`src/rtl/mem_boot_ctrl.sv`:
```
// mem_boot_ctrl: loads imem/dmem from a host byte stream, runs the CPU until halt,
// then streams the dmem window [DMEM_BASE, DMEM_LIMIT) back out to the host.
module mem_boot_ctrl #(
    parameter int ADDR_W     = 12,
    parameter int DATA_W     = 8,
    parameter int DMEM_BASE  = 8,
    parameter int DMEM_LIMIT = 2048,
    parameter int COOLOFF    = 32
) (
    input  logic              clk,
    input  logic              reset,
    input  logic              start,
    input  logic [ADDR_W-1:0] imem_len,
    input  logic [ADDR_W-1:0] dmem_len,
    input  logic              in_valid,
    input  logic [DATA_W-1:0] in_data,
    output logic              in_ready,
    output logic              out_valid,
    output logic [DATA_W-1:0] out_data,
    input  logic              out_ready,
    output logic [ADDR_W-1:0] imem_addr,
    output logic [DATA_W-1:0] imem_wdata,
    output logic              imem_wr,
    input  logic [ADDR_W-1:0] cpu_m_addr,
    input  logic [DATA_W-1:0] cpu_m_wr_data,
    input  logic              cpu_m_rd,
    input  logic              cpu_m_wr,
    input  logic              cpu_m_en,
    output logic [ADDR_W-1:0] dmem_addr,
    output logic [DATA_W-1:0] dmem_wdata,
    output logic              dmem_rd,
    output logic              dmem_wr,
    output logic              dmem_en,
    input  logic [DATA_W-1:0] dmem_rdata,
    input  logic              cpu_halted,
    output logic              cpu_reset_,
    output logic              busy,
    output logic              done
);
    localparam logic [3:0] S_IDLE     = 4'd0;
    localparam logic [3:0] S_LOAD_I   = 4'd1;
    localparam logic [3:0] S_LOAD_D   = 4'd2;
    localparam logic [3:0] S_COOL     = 4'd3;
    localparam logic [3:0] S_RUN      = 4'd4;
    localparam logic [3:0] S_DUMP_RD  = 4'd5;
    localparam logic [3:0] S_DUMP_CAP = 4'd6;
    localparam logic [3:0] S_DUMP_OUT = 4'd7;
    localparam logic [3:0] S_DONE     = 4'd8;

    logic [3:0]        r_state;
    logic [ADDR_W-1:0] r_cnt;
    logic [ADDR_W-1:0] r_ilen;
    logic [ADDR_W-1:0] r_dlen;
    logic [ADDR_W-1:0] r_daddr;
    logic [DATA_W-1:0] r_out_data;
    logic              w_acc;
    logic              w_run;
    logic              w_ld;
    logic              w_rd;

    assign in_ready = (r_state == S_LOAD_I) || (r_state == S_LOAD_D);
    assign w_acc    = in_valid && in_ready;
    assign w_run    = r_state == S_RUN;
    assign w_ld     = (r_state == S_LOAD_D) && in_valid;
    assign w_rd     = r_state == S_DUMP_RD;

    // r_cnt is shared: imem index, dmem index, then cool-off timer
    always_ff @(posedge clk) begin
        if (reset) begin
            r_state    <= S_IDLE;
            r_cnt      <= '0;
            r_ilen     <= '0;
            r_dlen     <= '0;
            r_daddr    <= '0;
            r_out_data <= '0;
        end else begin
            case (r_state)
                S_IDLE, S_DONE: if (start) begin
                    r_ilen  <= imem_len;
                    r_dlen  <= dmem_len;
                    r_cnt   <= '0;
                    r_state <= (imem_len != '0) ? S_LOAD_I : (dmem_len != '0) ? S_LOAD_D : S_COOL;
                end
                S_LOAD_I: if (w_acc) begin
                    r_cnt   <= (r_cnt == r_ilen - 1'b1) ? '0 : r_cnt + 1'b1;
                    r_state <= (r_cnt != r_ilen - 1'b1) ? S_LOAD_I : (r_dlen != '0) ? S_LOAD_D : S_COOL;
                end
                S_LOAD_D: if (w_acc) begin
                    r_cnt   <= (r_cnt == r_dlen - 1'b1) ? '0 : r_cnt + 1'b1;
                    r_state <= (r_cnt == r_dlen - 1'b1) ? S_COOL : S_LOAD_D;
                end
                S_COOL: begin
                    r_cnt   <= (r_cnt == ADDR_W'(COOLOFF - 1)) ? '0 : r_cnt + 1'b1;
                    r_state <= (r_cnt == ADDR_W'(COOLOFF - 1)) ? S_RUN : S_COOL;
                end
                S_RUN: if (cpu_halted) begin
                    r_daddr <= ADDR_W'(DMEM_BASE);
                    r_state <= S_DUMP_RD;
                end
                S_DUMP_RD: r_state <= S_DUMP_CAP;
                S_DUMP_CAP: begin
                    r_out_data <= dmem_rdata;
                    r_state    <= S_DUMP_OUT;
                end
                S_DUMP_OUT: if (out_ready) begin
                    r_daddr <= r_daddr + 1'b1;
                    r_state <= (r_daddr == ADDR_W'(DMEM_LIMIT - 1)) ? S_DONE : S_DUMP_RD;
                end
                default: r_state <= S_IDLE;
            endcase
        end
    end

    assign imem_wr    = (r_state == S_LOAD_I) && in_valid;
    assign imem_addr  = r_cnt;
    assign imem_wdata = in_data;

    // the CPU sees dmem only while running; elsewhere the controller owns the port
    assign dmem_addr  = w_run ? cpu_m_addr : w_rd ? r_daddr : ADDR_W'(DMEM_BASE) + r_cnt;
    assign dmem_wdata = w_run ? cpu_m_wr_data : in_data;
    assign dmem_rd    = w_run ? cpu_m_rd : w_rd;
    assign dmem_wr    = w_run ? cpu_m_wr : w_ld;
    assign dmem_en    = w_run ? cpu_m_en : (w_ld || w_rd);

    assign out_valid  = r_state == S_DUMP_OUT;
    assign out_data   = r_out_data;
    assign cpu_reset_ = (r_state == S_RUN) || (r_state == S_DUMP_RD) ||
                        (r_state == S_DUMP_CAP) || (r_state == S_DUMP_OUT);
    assign busy       = (r_state != S_IDLE) && (r_state != S_DONE);
    assign done       = r_state == S_DONE;
endmodule

```
`config.mk`:
```
export PLATFORM = asap7
export DESIGN_NAME = mem_boot_ctrl
export DESIGN_NICKNAME = d
export VERILOG_FILES = /design/src/rtl/mem_boot_ctrl.sv
export SDC_FILE = /design/constraint.sdc
export NUM_CORES = 1
export LEC_CHECK = 0
export BUFFER_PORTS_ARGS = -buffer_cell BUFx2_ASAP7_75t_R
export CAP_MARGIN = 40
export CORE_UTILIZATION = 30
export CORNER = BC
export DETAILED_ROUTE_END_ITERATION = 12
export PLACE_DENSITY = 0.59
export SLEW_MARGIN = 20
export SYNTH_ARGS = -nofsm -noshare
export SYNTH_HDL_FRONTEND = slang
export SYNTH_SLANG_ARGS = --single-unit
```
`constraint.sdc`:
```
# times in ps, capacitances in fF
create_clock -name clk -period 260 [get_ports clk]
set_clock_uncertainty 15 [all_clocks]
set_input_delay 26 -clock clk [delete_from_list [all_inputs] [get_ports clk]]
set_output_delay 26 -clock clk [all_outputs]
set_load 5 [all_outputs]
```
==> results.cfg <==
[logic_synthesis]
yosys_warnings = 1
synth_cell_types = 37
synth_top_flop_cell = DFFHQNx1
synth_fp_nets = 614
ys_top_cells_by_count = DFFHQNx1, NAND2x1, AO21x1, OA211x2, INVx1
ys_seq_area_share_pct = 26.9
syn_avg_cell_area_um2 = 0.120
synth_seq_cells = 60
yosysTopAreaCellShare_pct = 26.9
ys_top_cells_by_area = DFFHQNx1, OA211x2, NAND2x1
synth_area_leader_cell = DFFHQNx1
netlist_instances = 545
synthArstFlopShare_pct = 0
yosysMostFrequentCell = DFFHQNx1
syn_area_um2 = 65.1

[routing]
wl_m4_um = 176
wl_m3_um = 875
vias = 6137
wirelength_um = 1880
wl_per_cell_um = 2.06
detail_route.wirelength.m2_um = 770
ant_nets = 0
dr.pass1.iters = 4
drc = 0
viasPerCell = 6.73
drtIter0Drc = 148

[cts]
clk_pin_slew_ps = 15
clock_path_buffers = 2
numCtsBuffers = 9
insertion_delay_ps = 47
cts_tree = built
cts_num_sinks = 60
cts-root-buf = BUFx4
htree_num_levels = 3

[timing]
setup_viol = 15
fmax_ghz = 3.50
min_period_ps = 286
fin_setup_tns_ps = -147
finalHoldViolCount = 0
max_slew_margin_pct = 70.6
slew_violations = 0
layout_setup_ws_ps = -25.5
worstMarginPinSlew_ps = 94.0
finalCritPeriodShare_pct = 110
rsz0062_at_grt = yes

[power]
power_mw = 2.32
p_per_area_nw_per_um2 = 25700
irDropWorstVdd_v = 0.00549
leakagePower_nw = 66.7

[worst_setup_path]
cp.required_ps = 219
worst_path_max_delay_cell = DFFHQNx2
crit_family = simple AND/OR/NAND/NOR gates
r2r_end = imem_addr[3]$_SDFFE_PP0P_
endpoint_kind = primary output
cp_data_arrival_time_ps = 245
critPathMaxFanout = 2
reg2reg_depth = 9
crit_top_cell = OR3x1
cpPeakStageDelay_ps = 45
r2r_setup_slack_ps = -13
cp-start-kind = flip-flop
crit_chain = BUFx6f > OR3x1 > OR3x2 > OR3x1 > OR2x2 > XNOR2x2 > AO21x1 > BUFx3
r2r_start = r_dlen[0]$_SDFFE_PP0P_
crit_type = reg -> out
cp_num_buf_inv = 2

[place]
place_area_um2 = 80.9
numPortBuffers = 125
finalWeightedCongestion = 0.578
post-place-ws_ps = -16.2
dp_hpwl_um = 1410

[grt]
grt_max_degree = 28
grt_pass1_vias = 5935
grt_overflow = 0
grt_pass1_wl_um = 2940
grt_usage_pct = 8.09

[min_path]
whs_path_depth = 4
worst_hold_path_type = in -> reg
hold_path_startpoint = out_ready
min_to = r_daddr[0]$_SDFFE_PP0P_

[floorplanning]
io_pins = 126
fp.dieH_um = 16.7
dieArea_um2 = 280
chipWidth_um = 16.7
rows = 54
initial_core_util_pct = 30.4
coreArea_um2 = 214

[layout]
multi_input_area_um2 = 42.1
fillers = 1075
drive_above_1_share_pct = 58.1
nNetsFinal = 869
stdcell_area_um2 = 90.2
antenna_cells = 0
area_delta_synth_final_pct = 38.5
ff_latch_area_um2 = 17.5

[status]
status = finished with violations
failed_checks = setup timing

[flow_run]
drv_cap = 0
power breakdown:
group | leakage [nW] | switching, mW | internal (mW)
clock network | 1.22 | 0.129 | 0.138
logic | 55.6 | 0.756 | 0.796
registers | 9.94 | 0.0434 | 0.456
total | 66.7 | 0.929 | 1.39
worst max path at each step:
stage	startpoint	end	slack [ps]	cells past startpoint
3_3_place_gp	r_dlen[0]$_SDFFE_PP0P_	imem_addr[3]$_SDFFE_PP0P_	-12	9
3_5_place_dp	r_dlen[0]$_SDFFE_PP0P_	imem_addr[3]$_SDFFE_PP0P_	-16	9
5_1_grt	imem_addr[3]$_SDFFE_PP0P_	dmem_addr[11]	-34	8
2_1_floorplan	r_dlen[0]$_SDFFE_PP0P_	imem_addr[10]$_SDFFE_PP0P_	-17	10
4_1_cts	imem_addr[3]$_SDFFE_PP0P_	dmem_addr[11]	-26	8
6_report	imem_addr[3]$_SDFFE_PP0P_	dmem_addr[11]	-26	8
final cells by class:
type	instances	share of cell area (%)
inverters	42	2.13
well taps	108	3.49
repair buffers	294	26.5
clock buffers	14	1.70
clock inverters	1	0.0808
flip-flops and latches	60	19.4
multi-input cells	393	46.7
placed cells by master, fill, tap and decap left out, types with 12 or more instances in the layout:
| cell | Yosys | layout |
|---|---|---|
| AND2x2 | 22 | 21 |
| AND3x1 | 38 | 35 |
| AO21x1 | 48 | 48 |
| AOI21x1 | 12 | 12 |
| BUFx2 | 39 | 188 |
| BUFx3 | 9 | 92 |
| BUFx6f | 3 | 12 |
| DFFHQNx1 | 60 | 57 |
| INVx1 | 41 | 38 |
| NAND2x1 | 49 | 48 |
| NOR2x1 | 17 | 17 |
| OA211x2 | 44 | 44 |
| OAI21x1 | 13 | 13 |
| OR3x1 | 14 | 14 |
| OR4x1 | 20 | 20 |
| OR5x1 | 12 | 12 |
| XNOR2x2 | 24 | 24 |
| XOR2x2 | 16 | 16 |
registers in the layout (all words and copies together), names as in the netlist:
| signal | count |
|---|---|
| out_data | 8 |
| r_dlen | 12 |
| imem_addr | 12 |
| r_state | 4 |
| r_daddr | 12 |
| r_ilen | 12 |
timing repair:
action                     4_1_cts  5_1_grt
setup buffers                   17        5
hold endpoints to repair        37        0
pin swaps                       16       13
setup endpoints to repair       33       34
gates cloned                     4        1
hold buffers                    66        0
resized for setup               21        8
per-stage QoR:
step | hold slack, ps | util, % | cells
floorplan | 22.1 | - | 545
global placement | 33.5 | 37.8 | 806
detailed placement | 33.8 | 37.8 | 806
CTS | 3.27 | 41.9 | 907
global route | 2.74 | 42.1 | 912
finish | 5.31 | 42.1 | 912
worst register-to-register path, stage delays in order (launching register included):
cell and delay (ps):
DFFHQNx2 43, AND4x2 31, BUFx6f 15, AND3x1 19, XNOR2x2 25, AND4x1 15, AO32x1 28, OA21x2 21
OR4x2 38, AOI22x1 13
cell families (layout without fill, tap and decap cells):
| group | Yosys count | in the layout | share of synthesized area [%] |
|---|---|---|---|
| XOR/XNOR | 40 | 40 | 9.85 |
| adder cells (fa/ha/maj) | 1 | 1 | 0.201 |
| AND/OR/NAND/NOR | 212 | 213 | 31.1 |
| buffers and inverters | 94 | 351 | 9.24 |
| AO/OA/AOI/OAI | 138 | 139 | 22.8 |
| flip-flops | 60 | 60 | 26.9 |
metal layers:
metal / up-vias / part of all wire [%] / global-route usage, %
M4: 60 / 9.4 / 2.24
M2: 3268 / 41 / 19.1
M6: 0 / 0 / 0
M5: 0 / 2.8 / 2.23
M3: 371 / 47 / 15.8
M1: 2438 / - / -
M7: - / 0 / 0
Note: power is estimated with default switching activity, not from simulation.
